--- config.mk ---
export PLATFORM = ihp-sg13g2
export DESIGN_NAME = arm_fetch_unit_flat
export DESIGN_NICKNAME = d
export VERILOG_FILES = /design/src/rtl/arm_fetch_if.sv /design/src/rtl/arm_fetch_unit.sv /design/src/flat_wrapper.sv
export SDC_FILE = /design/constraint.sdc
export NUM_CORES = 1
export LEC_CHECK = 0
export ABC_AREA = 1
export BUFFER_PORTS_ARGS = -buffer_cell sg13g2_buf_2
export CAP_MARGIN = 20
export CORE_ASPECT_RATIO = 1.75
export CORE_UTILIZATION = 45
export DETAILED_ROUTE_END_ITERATION = 10
export GPL_ROUTABILITY_DRIVEN = 1
export MAX_ROUTING_LAYER = Metal4
export PLACE_DENSITY = 0.65
export SLEW_MARGIN = 20
export SYNTH_ARGS = -nofsm -noshare
export SYNTH_HDL_FRONTEND = slang
export SYNTH_SLANG_ARGS = --single-unit
--- constraint.sdc ---
create_clock -name clk -period 2.54 [get_ports clk]
set_clock_uncertainty 0.05 [all_clocks]
set_input_delay 0.254 -clock clk [delete_from_list [all_inputs] [get_ports clk]]
set_output_delay 0.254 -clock clk [all_outputs]
set_load 0.05 [all_outputs]
--- src/rtl/arm_fetch_if.sv ---
// arm_fetch_if: fetch-unit bus bundle; master = fetch unit, slave = memory/core side
interface arm_fetch_if;
  logic        imem_req;
  logic [31:0] imem_addr;
  logic        imem_ack;
  logic [31:0] imem_rdata;
  logic        inst_valid;
  logic [31:0] inst;
  logic [31:0] inst_pc;
  logic        inst_ready;
  logic        redirect_valid;
  logic [31:0] redirect_pc;
  logic        fetch_halted;
  modport master (
    output imem_req, imem_addr, inst_valid, inst, inst_pc, fetch_halted,
    input  imem_ack, imem_rdata, inst_ready, redirect_valid, redirect_pc
  );
  modport slave (
    input  imem_req, imem_addr, inst_valid, inst, inst_pc, fetch_halted,
    output imem_ack, imem_rdata, inst_ready, redirect_valid, redirect_pc
  );
endinterface

--- src/rtl/arm_fetch_unit.sv ---
// arm_fetch_unit: one-outstanding imem fetch into a prefetch FIFO, drained by the core, flushed on redirect
// Ports: clk; rst (synchronous, active-low); io_bus (arm_fetch_if.master): imem req/addr/ack/rdata,
//   inst valid/ready/inst/inst_pc, redirect valid/pc, fetch_halted.
// Build option: FETCH_HALT_EN stops issuing requests once the halt word 32'he3a000bb is buffered.
module arm_fetch_unit #(
  parameter int          DEPTH    = 4,
  parameter logic [31:0] RESET_PC = 32'h0000_0000
) (
  input  logic        clk,
  input  logic        rst,
  arm_fetch_if.master io_bus
);
  localparam int AW = $clog2(DEPTH);
  logic [31:0] r_pc, r_addr;
  logic [31:0] r_mem_pc [DEPTH];
  logic [31:0] r_mem_w [DEPTH];
  logic [AW-1:0] r_wr, r_rd;
  logic [AW:0] r_count;
  logic r_out, r_discard;
  logic w_halt, w_req, w_ack, w_push, w_pop, w_valid, w_unused;
  logic [AW+1:0] w_used;
  // credits: buffered entries plus the in-flight word must fit the FIFO
  assign w_used = {1'b0, r_count} + (AW+2)'(r_out);
  assign w_req = rst && (r_out || (w_used < (AW+2)'(DEPTH) && !w_halt));
  assign w_ack = w_req && io_bus.imem_ack;
  assign w_push = w_ack && !r_discard && !io_bus.redirect_valid;
  assign w_valid = r_count != '0;
  assign w_pop = w_valid && io_bus.inst_ready && !io_bus.redirect_valid;
  assign w_unused = ^io_bus.redirect_pc[1:0];
  assign io_bus.imem_req = w_req;
  // an in-flight request keeps its original address even after a redirect moved r_pc
  assign io_bus.imem_addr = r_out ? r_addr : r_pc;
  assign io_bus.inst_valid = w_valid;
  assign io_bus.inst = w_valid ? r_mem_w[r_rd] : '0;
  assign io_bus.inst_pc = w_valid ? r_mem_pc[r_rd] : '0;
  always_ff @(posedge clk) begin
    if (!rst) begin
      r_pc <= {RESET_PC[31:2], 2'b00};
      r_addr <= {RESET_PC[31:2], 2'b00};
      r_wr <= '0;
      r_rd <= '0;
      r_count <= '0;
      r_out <= 1'b0;
      r_discard <= 1'b0;
    end else begin
      r_addr <= io_bus.imem_addr;
      r_out <= w_req && !io_bus.imem_ack;
      if (io_bus.redirect_valid) begin
        r_pc <= {io_bus.redirect_pc[31:2], 2'b00};
        r_wr <= '0;
        r_rd <= '0;
        r_count <= '0;
        r_discard <= w_req && !io_bus.imem_ack;
      end else begin
        if (w_ack) r_discard <= 1'b0;
        if (w_push) r_pc <= r_pc + 32'd4;
        if (w_push) r_wr <= r_wr + AW'(1);
        if (w_pop) r_rd <= r_rd + AW'(1);
        r_count <= r_count + (AW+1)'(w_push) - (AW+1)'(w_pop);
      end
    end
  end
  always_ff @(posedge clk) begin
    if (w_push) begin
      r_mem_pc[r_wr] <= r_pc;
      r_mem_w[r_wr] <= io_bus.imem_rdata;
    end
  end
`ifdef FETCH_HALT_EN
  logic r_halt;
  always_ff @(posedge clk) begin
    if (!rst) r_halt <= 1'b0;
    else if (io_bus.redirect_valid) r_halt <= 1'b0;
    else if (w_push && io_bus.imem_rdata == 32'he3a000bb) r_halt <= 1'b1;
  end
  assign w_halt = r_halt;
`else
  assign w_halt = 1'b0;
`endif
  assign io_bus.fetch_halted = w_halt;
endmodule

--- src/flat_wrapper.sv ---
// flat-port wrapper written by rule: the top's interface ports become plain ports
module arm_fetch_unit_flat 
#(
  parameter int          DEPTH    = 4,
  parameter logic [31:0] RESET_PC = 32'h0000_0000
)
  (clk, rst, io_bus_imem_req, io_bus_imem_addr, io_bus_inst_valid, io_bus_inst, io_bus_inst_pc, io_bus_fetch_halted, io_bus_imem_ack, io_bus_imem_rdata, io_bus_inst_ready, io_bus_redirect_valid, io_bus_redirect_pc);
  arm_fetch_if io_bus_i ();
  input  logic clk;
  input  logic rst;
  output wire logic [$bits(io_bus_i.imem_req)-1:0] io_bus_imem_req;
  output wire logic [$bits(io_bus_i.imem_addr)-1:0] io_bus_imem_addr;
  output wire logic [$bits(io_bus_i.inst_valid)-1:0] io_bus_inst_valid;
  output wire logic [$bits(io_bus_i.inst)-1:0] io_bus_inst;
  output wire logic [$bits(io_bus_i.inst_pc)-1:0] io_bus_inst_pc;
  output wire logic [$bits(io_bus_i.fetch_halted)-1:0] io_bus_fetch_halted;
  input wire logic [$bits(io_bus_i.imem_ack)-1:0] io_bus_imem_ack;
  input wire logic [$bits(io_bus_i.imem_rdata)-1:0] io_bus_imem_rdata;
  input wire logic [$bits(io_bus_i.inst_ready)-1:0] io_bus_inst_ready;
  input wire logic [$bits(io_bus_i.redirect_valid)-1:0] io_bus_redirect_valid;
  input wire logic [$bits(io_bus_i.redirect_pc)-1:0] io_bus_redirect_pc;
  assign io_bus_imem_req = io_bus_i.imem_req;
  assign io_bus_imem_addr = io_bus_i.imem_addr;
  assign io_bus_inst_valid = io_bus_i.inst_valid;
  assign io_bus_inst = io_bus_i.inst;
  assign io_bus_inst_pc = io_bus_i.inst_pc;
  assign io_bus_fetch_halted = io_bus_i.fetch_halted;
  assign io_bus_i.imem_ack = io_bus_imem_ack;
  assign io_bus_i.imem_rdata = io_bus_imem_rdata;
  assign io_bus_i.inst_ready = io_bus_inst_ready;
  assign io_bus_i.redirect_valid = io_bus_redirect_valid;
  assign io_bus_i.redirect_pc = io_bus_redirect_pc;
  arm_fetch_unit #(.DEPTH(DEPTH), .RESET_PC(RESET_PC)) u_core (.clk(clk), .rst(rst), .io_bus(io_bus_i));
endmodule
* Word level (Yosys, flattened, before mapping) *
Memory sizes are Yosys's and may differ from the RTL's. A register that Yosys moved wholly into a read port is not among the register bits.
Cells that the tools add are included.

cells by class
  $add $sub $neg = 6
  order comparisons = 1
  bitwise operators = 1
  reductions and logical operators = 15
  muxes and demuxes = 13

operators with widths
  cell                                                                  number
  32-bit two-way mux                                                    5
  32-bit by 3-bit adder with 32-bit output, second input constant       1
  2-bit two-way mux                                                     4
  1-bit logical AND                                                     7
  2-bit by 1-bit adder with 2-bit output, second input constant         2
  3-bit by 1-bit adder with 4-bit output                                1
  4-bit by 3-bit < comparator with 1-bit output, second input constant  1
  1-bit two-way mux                                                     4
  2-bit nonzero test                                                    2
  3-bit by 1-bit adder with 3-bit output                                1
  1-bit zero test                                                       3
  3-bit nonzero test                                                    1
  3-bit by 1-bit subtractor with 3-bit output                           1
  2-bit OR reduction                                                    1
  1-bit logical OR                                                      1
  1-bit inverter                                                        1

word-level totals
  memories = 2
  bits in registers = 73
  input bits = 69
  word-level logic and storage cells = 46
  RAM bits = 256

memory list
  name             depth  bits a word  rd ports  clocked after memory_dff  write ports  line                  source
  u_core.r_mem_pc  4      32           1         1                         1            arm_fetch_unit.sv:15  logic [31:0] r_mem_pc [DEPTH];
  u_core.r_mem_w   4      32           1         1                         1            arm_fetch_unit.sv:16  logic [31:0] r_mem_w [DEPTH];

* Longest topological paths before layout *
Gate-level depths: netlist of run 1.

  depth in word-level cells = 9
  depth in mapped cells = 16
  depth with buffers taken out = 15

* Worst setup path after synthesis of run 1 *
No wires, ideal clock.

  path kind = input -> register
  from = input port rst
  to = memory u_core.r_mem_pc[3][25]
  stages on the path = 14
  required time = 2.362 ns
  slack = 0.186 ns
  data arrival time = 2.177 ns
  path through = buf_1 inv_1 a21oi_1 nand2_1 nor2_1 inv_1 nor2_1 buf_1 inv_1 nor3_1 buf_1 buf_1 buf_1 a21oi_1

between the ends
  word-level cells in the longest chain between the ends = 6

ends and longest elaborated chain
  what                                     line                  source
  start: declaration                       flat_wrapper.sv:10    input logic rst;
  1-bit logical AND                        arm_fetch_unit.sv:24  assign w_req = rst && (r_out || (w_used < (AW+2)'(DEPTH) && !w_halt));
  via io_bus_imem_req                      flat_wrapper.sv:11    output wire logic [$bits(io_bus_i.imem_req)-1:0] io_bus_imem_req;
  1-bit logical AND                        arm_fetch_unit.sv:25  assign w_ack = w_req && io_bus.imem_ack;
  1-bit logical AND (2 in series)          arm_fetch_unit.sv:26  assign w_push = w_ack && !r_discard && !io_bus.redirect_valid;
  1-bit two-way mux                        arm_fetch_unit.sv:64  if (w_push) begin
  1-bit two-way mux (not written as such)  arm_fetch_unit.sv:65  r_mem_pc[r_wr] <= r_pc;
  end: declaration                         arm_fetch_unit.sv:15

The timed path passes the listed nets, and every way through them passes these cells.

* Final worst setup path of run 1 *
  from = register u_core.r_pc[4]
  to = register u_core.r_pc[10]

between the ends
  word-level cells in the longest chain between the ends = 3

ends and longest elaborated chain
  what                                      line                  source
  start: declaration                        arm_fetch_unit.sv:14  logic [31:0] r_pc, r_addr;
  start signal: assignment                  arm_fetch_unit.sv:38  r_pc <= {RESET_PC[31:2], 2'b00};
  start signal: assignment                  arm_fetch_unit.sv:49  r_pc <= {io_bus.redirect_pc[31:2], 2'b00};
  start signal: assignment                  arm_fetch_unit.sv:56  if (w_push) r_pc <= r_pc + 32'd4;
  32-bit by 3-bit adder with 32-bit output  arm_fetch_unit.sv:56
  32-bit two-way mux                        arm_fetch_unit.sv:56
  32-bit two-way mux                        arm_fetch_unit.sv:48  if (io_bus.redirect_valid) begin

Every way passes these cells. The select of a mux whose other input is x is not followed.
A chain may end at the register's enable or synchronous reset.

==> impl_metrics.tcl, run 1 <==
set metrics [dict create \
    rr_endpoint "u_core.r_pc[10]$_SDFFE_PN0P_" \
    post-route-period-util_pct 105 \
    comb_power_share_pct 6.0 \
    p_seq_share_pct 56.5 \
    grt-ovfl-total 0 \
    synth_commonest_cells "dfrbpq_1 (321), o21ai_1 (258), a21oi_1 (223)" \
    ys.flop_type "dfrbpq_1" \
    numCtsBuffers 50 \
    wire_per_inst_um 22.7 \
    die_y_um 363 \
    placed_cell_area_um2 32200 \
    min_period_ns 2.68 \
    htree_levels 3 \
    cp-start-kind "flip-flop" \
    p_per_area_nw_per_um2 372 \
    r2r_slack_ns -0.14 \
    slew_violations 0 \
    ctsLongestPathBuffers 3 \
    synthesis.area_um2 27700 \
    crit_required_ns 2.64 \
    path_clk_slew_ns 0.03 \
    synth_top_area_share_pct 56.8 \
    hold_buffers 0 \
    die-area_um2 80800 \
    switchingPower_mw 2.17 \
    setup_viol 3 \
    cp_common_cell "buf_1" \
    drv_fanout 0 \
    ant_nets 0 \
    areaGrowthSynthToFinish_pct 26.8 \
    cp_slowest_cell "nand4_1" \
    path_class "flip-flop to flip-flop" \
    p_leak_nw 1790 \
    clock_sinks 321 \
    ys_seq_area_share_pct 56.8 \
    swShare_pct 16.7 \
    preCtsSetupSlack_ns 0.0270 \
    cts_tree "done" \
    coreArea_um2 60900 \
    post-dp-hpwl_um 42300 \
    die_w_um 223 \
    yosysMostFrequentCell "dfrbpq_1" \
    end_kind "flip-flop" \
    syn_inst 1786 \
    drc 0 \
    via_per_inst 5.45 \
    grt_util_all_layers_pct 12.1 \
    antenna-diode-count 0 \
    worst-path-max-fanout 2 \
    worst_slack_ns -0.136 \
    whs_path_depth 2 \
    drive_above_1_share_pct 10.5 \
    syn_avg_cell_area_um2 15.5 \
    r2r_start "u_core.r_pc[4]$_SDFFE_PN0P_" \
    violations "negative setup slack" \
    ys_types 28 \
    r2r_cells 28 \
    num_vias 13334 \
    grt_pass1_vias 13381 \
    clk_latency_ns 0.28 \
    hold_start "io_bus_imem_ack" \
    intPower_mw 10.9 \
    min_to "u_core.r_out$_SDFF_PN0_" \
    portBuffers 162 \
    antenna_found_initial 0 \
    tightest_slew_ns 0.613 \
    ys_top_cells_by_area "dfrbpq_1 (57%), o21ai_1 (8.4%), a21oi_1 (7.3%)" \
    place_congestion 0.633 \
    grt_pass1_wl_um 85200 \
    wl_um 55500 \
    status "finished with violations" \
    layout.nets 2510 \
    cp_slowest_stage_delay_ns 0.19 \
    relSlewSlack_pct 75.5 \
    yosys_warnings 1 \
    io_pins 168 \
    max-vdd-ir-drop_v 0.0185 \
    clkPwrFrac_pct 37.5 \
    finalInstanceArea_um2 35100 \
    max_freq_mhz 374 \
    drtIter0Drc 638 \
    dr.pass1.iters 4 \
    root_buffer "buf_16" \
    yosys.area.top_type "dfrbpq_1" \
    arrival_ns 2.78 \
    rows 86 \
    total_power_mw 13.1 \
    rsz0062_at_grt "yes" \
    hold_class "primary input to flip-flop" \
    drv_cap 0 \
    finalHoldViolations 0 \
    grt_max_degree 9 \
    yosys_register_bits 321 \
    tap_cells 0 \
    start_util_pct 45.5 \
]
## critical path: cells and delay by family, from the launching register on
kind            cells  cell delay (ns)
compound gates      1             0.07
xor+xnor            1             0.12
buf+inv            22             1.62
flops               1             0.18
simple gates        4             0.52
## kinds of logic after synthesis
kind of cell    after synthesis  synth area share [%]
compound gates              504                  16.7
other cells                   2                0.0524
simple gates                674                  19.7
flops                       321                  56.8
buf+inv                     278                  6.41
xor+xnor                      7                 0.367
## power by group through the flow
stage	registers [mW]	logic, mW	clock network (mW)
after floorplan	7.39	0.571	0
after global placement	7.42	0.758	0
after detailed placement	7.43	0.772	0
after CTS	7.38	0.777	4.95
after global routing	7.40	0.880	5.12
final	7.38	0.784	4.89
## area by class of cell
class                           count  area, um2
Inverter                          144        786
Sequential cell                   321      15700
Multi-Input combinational cell   1185      10200
Clock buffer                       58       2630
Clock inverter                      1       5.44
Fill cell                        3333      25700
Tie cell                          324       2350
Timing Repair Buffer              415       3410
## flip-flops by register name, indices dropped and copies added, names as in the netlist, named ones only
signal / flops
u_core.r_mem_w: 128
u_core.r_rd: 2
u_core.r_pc: 30
u_core.r_mem_pc: 120
u_core.r_discard: 1
u_core.r_addr: 32
u_core.r_wr: 2
u_core.r_count: 3
u_core.r_out: 1
## metrics by stage
stage	utilization, %	hold WS, ns	instances	TNS [ns]
2_1_floorplan	-	0.206	2108	0
3_3_place_gp	52.9	0.216	2353	0
3_5_place_dp	52.9	0.228	2353	0
4_1_cts	57.2	0.0276	2412	0
5_1_grt	57.7	0.0184	2448	-1.63
6_report	57.7	0.0711	2448	-0.322
## cells in the final DEF, fill, tap and decap left out, types with 5 or more instances in the layout
cell type and n:
a22oi_1 20, tiehi 321, nor3_2 5, nand3_1 90, xnor2_1 6, o21ai_1 258
buf_2 175, buf_16 58, dfrbpq_1 320, buf_1 230, buf_4 9, nor3_1 42
nand4_1 6, nor2_1 171, nand2b_1 126, nor2b_1 6, a21oi_1 222, nand2_1 220
inv_1 144
## how the worst max path moves through the flow
stage	from	endpoint	slack, ns	cells past startpoint
2_1_floorplan	rst	u_core.r_mem_pc[3][25]$_DFFE_PP_	0.19	14
3_3_place_gp	u_core.r_pc[3]$_SDFFE_PN0P_	u_core.r_pc[31]$_SDFFE_PN0P_	0.04	14
3_5_place_dp	u_core.r_pc[3]$_SDFFE_PN0P_	u_core.r_pc[31]$_SDFFE_PN0P_	0.03	14
4_1_cts	u_core.r_pc[3]$_SDFFE_PN0P_	u_core.r_pc[31]$_SDFFE_PN0P_	0.004	14
5_1_grt	u_core.r_pc[4]$_SDFFE_PN0P_	u_core.r_pc[10]$_SDFFE_PN0P_	-0.33	28
6_report	u_core.r_pc[4]$_SDFFE_PN0P_	u_core.r_pc[10]$_SDFFE_PN0P_	-0.14	28
## what timing repair did
action | 4_1_cts | 5_1_grt
setup buffers | 0 | 36
resized for setup | 0 | 7
setup endpoints to repair | 0 | 146
## layer usage
metal   up-vias  wire length [um]  global-route usage, %
Metal1     7144                 -                      -
Metal2     5964             30800                   22.5
Metal3      226             23400                   13.5
Metal4        0              1260                 0.0211
Metal5        -                 0                      -
No activity file was read; power rests on OpenSTA's default activity.
==> run 2, diff against run 1 <==
--- a/config.mk
+++ b/config.mk
@@ -5,7 +5,6 @@
 export SDC_FILE = /design/constraint.sdc
 export NUM_CORES = 1
 export LEC_CHECK = 0
-export ABC_AREA = 1
 export BUFFER_PORTS_ARGS = -buffer_cell sg13g2_buf_2
 export CAP_MARGIN = 20
 export CORE_ASPECT_RATIO = 1.75
@@ -13,7 +12,7 @@
 export DETAILED_ROUTE_END_ITERATION = 10
 export GPL_ROUTABILITY_DRIVEN = 1
 export MAX_ROUTING_LAYER = Metal4
-export PLACE_DENSITY = 0.65
+export PLACE_DENSITY_LB_ADDON = 0.15
 export SLEW_MARGIN = 20
 export SYNTH_ARGS = -nofsm -noshare
 export SYNTH_HDL_FRONTEND = slang
==> run 2 against run 1 <==
Synthesized cell count fell by 37%. Clock power barely moved. Non-clock buffer count fell by 117. Critical endpoint is now io_bus_inst[2]. Largest power group unchanged. Routed wire length fell by 11%. The run now ends clean. Worst hold slack got worse by 0.0069 ns. Highest routed layer unchanged. Clock-buffer cell count did not move.
==> impl_metrics.tcl, run 2 <==
set metrics [dict create \
    num_vias 9387 \
    max-vdd-ir-drop_v 0.00415 \
    registers.top_by_ff_count "u_core.r_mem_w" \
    cts_resized 0 \
    ant_nets 0 \
    layout.cells.non_filler 1687 \
    end_kind "output port" \
    wl_metal4_um 120 \
    ys.flop_type "dfrbpq_1" \
    finalHoldViolations 0 \
    ys_top_cells_by_area "dfrbpq_1 (56%), mux2_1 (17%), mux4_1 (8.4%)" \
    portBuffers 162 \
    die_w_um 224 \
    grt_pass1_wl_um 76300 \
    largest_register_ffs 128 \
    synth_commonest_cells "dfrbpq_1 (321), mux2_1 (261), and2_1 (99)" \
    tap_cells 0 \
    coreArea_um2 61200 \
    grt_max_degree 9 \
    path_clk_slew_ns 0.02 \
    fillers 3176 \
    total_power_mw 13.2 \
    drc 0 \
    setup_viol 0 \
    antenna_found_initial 0 \
    p_per_area_nw_per_um2 390 \
    clk_latency_ns 0.28 \
    layout.nets 1749 \
    yosysMostFrequentCell "dfrbpq_1" \
    whs_path_depth 2 \
    ctsLongestPathBuffers 3 \
    intPower_mw 11.1 \
    switchingPower_mw 2.10 \
    p_seq_share_pct 56.7 \
    rows 86 \
    metal2_length_um 27600 \
    hold_buffers 0 \
    antenna-diode-count 0 \
    syn_avg_cell_area_um2 25.0 \
    ys_types 37 \
    areaGrowthSynthToFinish_pct 20.8 \
    largestRegisters "u_core.r_mem_w: 128 flops, u_core.r_mem_pc: 120 flops, u_core.r_addr: 32 flops" \
    drive_above_1_share_pct 15.3 \
    placed_cells 1628 \
    dr_wl_metal3_um 21600 \
    final_util_pct 55.4 \
    min_period_ns 2.03 \
    tns_ns 0 \
    yosys.area.top_type "dfrbpq_1" \
    path_class "flip-flop to output port" \
    yosys_warnings 1 \
    cts_tree "done" \
    wire_per_inst_um 29.2 \
    relSlewSlack_pct 82.2 \
    max_freq_mhz 493 \
    hold_class "primary input to flip-flop" \
    wl_um 49300 \
    status "complete, no violations" \
    worst-path-max-fanout 8 \
    die-area_um2 81700 \
    htree_levels 3 \
    numCtsBuffers 50 \
    mostFrequentLayoutCells "dfrbpq_1 (321), tiehi (321), mux2_1 (261), buf_2 (174), buf_1 (116)" \
    yosys_register_bits 321 \
    clock_sinks 321 \
    ys_seq_area_share_pct 56.1 \
    via_per_inst 5.56 \
    synthesis.area_um2 28000 \
    io_pins 168 \
    grt_pass1_vias 10531 \
    tightest_slew_ns 0.446 \
    seqCellArea_um2 15700 \
    cts_setup_buffers 0 \
    dr.pass1.iters 4 \
    rsz0062_at_grt "no" \
    slew_violations 0 \
    r2r_cells 7 \
    drv_fanout 0 \
    arrival_ns 1.72 \
    syn_inst 1121 \
    place_congestion 0.647 \
    post-dp-hpwl_um 37500 \
    root_buffer "buf_16" \
    grt-ovfl-total 0 \
    comb_power_share_pct 6.4 \
    die_y_um 365 \
    post-route-period-util_pct 79.9 \
    p_leak_nw 1930 \
    synth_top_area_share_pct 56.1 \
    swShare_pct 15.9 \
    crit_required_ns 2.24 \
    drtIter0Drc 364 \
    multi_input_area_um2 10600 \
    clkPwrFrac_pct 36.9 \
    grt_util_all_layers_pct 11.2 \
    start_util_pct 45.8 \
    drv_cap 0 \
    cp-start-kind "flip-flop" \
]
## run 2: cell types whose count changed in the layout (fill, tap and decap cells not counted), moves of 114 or more
cell | before | now
mux2_1 | 0 | 261
a21oi_1 | 222 | 25
nand2_1 | 220 | 43
nand2b_1 | 126 | 2
inv_1 | 144 | 13
o21ai_1 | 258 | 48
buf_1 | 230 | 116
nor2_1 | 171 | 20
## run 2: final timing paths
| kind | endpoint | startpoint | slack (ns) |
|---|---|---|---|
| setup / recovery | io_bus_inst[2] | flip-flop | 0.51 |
| hold / removal | u_core.r_out$_SDFF_PN0_ | io_bus_imem_ack | 0.06 |
| setup reg to reg | u_core.r_mem_w[0][28]$_DFFE_PP_ | u_core.r_count[2]$_SDFF_PP0_ | 0.61 |
| hold reg to reg | u_core.r_mem_pc[2][23]$_DFFE_PP_ | u_core.r_mem_pc[2][23]$_DFFE_PP_ | 0.23 |
## run 2: final cells by class
class	count	area share (%)
Inverter	12	0.193
Multi-Input combinational cell	673	31.2
Timing Repair Buffer	298	7.49
Sequential cell	321	46.4
Tie cell	324	6.94
Clock inverter	1	0.0161
Clock buffer	58	7.77
## run 2: cells by family (layout without fill, tap and decap cells)
| group | count (synthesis) | in the layout | share of synthesized area, % |
|---|---|---|---|
| xor gates and xnor gates | 23 | 23 | 1.19 |
| muxes | 323 | 323 | 25.3 |
| other | 2 | 324 | 0.0518 |
| buffers and inverters | 125 | 369 | 6.19 |
| DFF | 321 | 321 | 56.1 |
| and+or+nand+nor | 249 | 249 | 8.57 |
| AOI/OAI and AO/OA | 78 | 78 | 2.58 |
## run 2: stage by stage
step                      area, um2  worst slack [ns]  hold WS [ns]
after global routing          33900             0.337        0.0314
after floorplan               30400              1.16         0.212
after global placement        31200             0.540         0.223
after detailed placement      31200             0.518         0.226
final                         33900             0.511        0.0642
after CTS                     33900             0.398        0.0279
## run 2: layer usage
layer | part of all wire [%] | GRT usage [%]
Metal2 | 56 | 20.5
Metal3 | 44 | 12.6
Metal4 | 0.24 | 0
Metal5 | 0 | -
## run 2: worst max-delay path: stages, from the launching register on
cell      delay, ns
dfrbpq_1       0.33
buf_2          0.24
buf_1          0.33
mux4_1         0.33
and2_1         0.09
buf_2          0.13
## run 2: power groups by stage
stage                     registers [mW]  logic (mW)  clock network, mW
after floorplan                     7.47       0.717                  0
after global placement              7.54       0.842                  0
after detailed placement            7.55       0.851                  0
after CTS                           7.50       0.858               4.94
after global routing                7.52       0.930               5.12
final                               7.49       0.852               4.87
==> run 3, diff against run 2 <==
==> constraint.sdc (replaced) <==
create_clock -name clk -period 1.9 [get_ports clk]
set_clock_uncertainty 0.05 [all_clocks]
set_input_delay 0.19 -clock clk [delete_from_list [all_inputs] [get_ports clk]]
set_output_delay 0.19 -clock clk [all_outputs]
set_load 0.05 [all_outputs]
==> run 3 against run 2 <==
Total power increased by 34%. Die area unchanged. Global-route usage about the same. Worst hold slack got worse by 0.025 ns. Non-clock buffer count unchanged. Final cell count unchanged. Highest routed layer unchanged.
==> impl_metrics.tcl, run 3 (same netlist as run 2, synthesis figures left out) <==
set metrics [dict create \
    status "complete, no violations" \
    swShare_pct 16.1 \
    grt_pass1_vias 10564 \
    cts_tree "done" \
    comb_power_share_pct 6.5 \
    largestRegisters "u_core.r_mem_w: 128 flops, u_core.r_mem_pc: 120 flops, u_core.r_addr: 32 flops" \
    wl_metal4_um 294 \
    path_class "primary input to flip-flop" \
    wire_per_inst_um 29.4 \
    antenna_found_initial 0 \
    grt-ovfl-total 0 \
    antenna-diode-count 0 \
    hold_start "io_bus_redirect_pc[8]" \
    r2r_start "u_core.r_out$_SDFF_PN0_" \
    relSlewSlack_pct 86.0 \
    finalInstanceArea_um2 33900 \
    drive_above_1_share_pct 16.3 \
    tap_cells 0 \
    registers.top_by_ff_count "u_core.r_mem_w" \
    root_buffer "buf_16" \
    portBuffers 162 \
    place_congestion 0.648 \
    setup_viol 0 \
    p_seq_share_pct 56.4 \
    crit_required_ns 2.01 \
    top_layer "Metal4" \
    path_clk_slew_ns 0.03 \
    clk_latency_ns 0.28 \
    arrival_ns 1.84 \
    finalHoldViolations 0 \
    grt_util_all_layers_pct 11.2 \
    dr_wl_metal3_um 21600 \
    num_vias 9428 \
    grt_pass1_wl_um 76600 \
    htree_levels 3 \
    post-dp-hpwl_um 37500 \
    mostFrequentLayoutCells "tiehi (321), dfrbpq_1 (320), mux2_1 (261), buf_2 (192)" \
    grt_max_degree 9 \
    final_util_pct 55.5 \
    tightest_slew_ns 0.351 \
    die-area_um2 81700 \
    drv_fanout 0 \
    worst-path-max-fanout 7 \
    numCtsBuffers 50 \
    clock_sinks 321 \
    intPower_mw 14.9 \
    coreArea_um2 61200 \
    hold_ws_ns 0.0389 \
    fillers 3129 \
    die_y_um 365 \
    layout.cells.most_common "tiehi" \
    slew_violations 0 \
    p_leak_nw 1930 \
    ctsLongestPathBuffers 3 \
    drc 0 \
    areaGrowthSynthToFinish_pct 21.0 \
    p_per_area_nw_per_um2 523 \
    drv_cap 0 \
    placed_cell_area_um2 31300 \
    metal2_length_um 27700 \
    start_util_pct 45.8 \
    tns_ns 0 \
    switchingPower_mw 2.86 \
    rsz0062_at_grt "no" \
    end_kind "flip-flop" \
    crit_start "io_bus_imem_ack" \
    layout.nets 1749 \
    largest_register_ffs 128 \
    hold_class "primary input to flip-flop" \
    post-route-period-util_pct 91.3 \
    io_pins 168 \
    clkPwrFrac_pct 37.0 \
    via_per_inst 5.59 \
    max_freq_mhz 577 \
    total_power_mw 17.7 \
    max-vdd-ir-drop_v 0.0191 \
    die_w_um 224 \
    rows 86 \
    cp-start-kind "primary input" \
    drtIter0Drc 351 \
    wl_um 49600 \
    min_period_ns 1.73 \
    ant_nets 0 \
    dr.pass1.iters 5 \
]
run 3: metrics by stage:
step | worst slack [ns] | instances
2_1_floorplan | 0.559 | 1443
3_3_place_gp | 0.208 | 1627
3_5_place_dp | 0.190 | 1627
4_1_cts | 0.0627 | 1687
5_1_grt | 0.0331 | 1687
6_report | 0.166 | 1687
run 3: path summary, 6_finish.rpt:
| kind | end | slack [ns] | depth (start not counted) |
|---|---|---|---|
| max reg2reg | u_core.r_mem_pc[0][5]$_DFFE_PP_ | 0.18 | 7 |
| min | u_core.r_pc[8]$_SDFFE_PN0P_ | 0.04 | 3 |
| max | u_core.r_mem_pc[0][5]$_DFFE_PP_ | 0.17 | 9 |
| min reg2reg | u_core.r_mem_pc[3][13]$_DFFE_PP_ | 0.23 | 2 |
run 3: power by group through the flow:
stage	logic, mW	registers, mW	clock network [mW]
after global routing	1.27	10.0	6.87
after global placement	1.14	10.1	0
after floorplan	0.959	9.99	0
after detailed placement	1.15	10.1	0
final	1.16	10.0	6.56
after CTS	1.17	10.0	6.64
run 3: area by class of cell:
type	instances	area (um2)	area share [%]
inverters	12	65.3	0.193
tie cells	324	2350	6.93
repair buffers	298	2580	7.61
multi-input cells	673	10600	31.1
clock buffers	58	2630	7.76
flip-flops and latches	321	15700	46.4
clock inverters	1	5.44	0.0160
run 3: per-layer routing:
| metal | vias to the layer above | GRT usage, % |
|---|---|---|
| Metal1 | 5109 | - |
| Metal2 | 4251 | 20.7 |
| Metal3 | 68 | 12.5 |
| Metal4 | 0 | 0 |
| Metal5 | - | - |
run 3: repair_timing:
| item | in CTS | in global routing |
|---|---|---|
| hold endpoints to repair | 1 | 0 |
| gates cloned | 0 | 0 |
| setup endpoints to repair | 7 | 8 |
| setup buffers | 0 | 0 |
| resized for setup | 1 | 2 |
| hold buffers | 1 | 0 |
run 3: worst max-delay path, cell delays in order:
cell           delay [ns]
dlygate4sd3_1        0.35
buf_2                0.09
nand2_2              0.12
nor2_2               0.09
nand3b_1             0.22
nor3_2               0.14
buf_1                0.24
buf_2                0.22
mux2_1               0.19
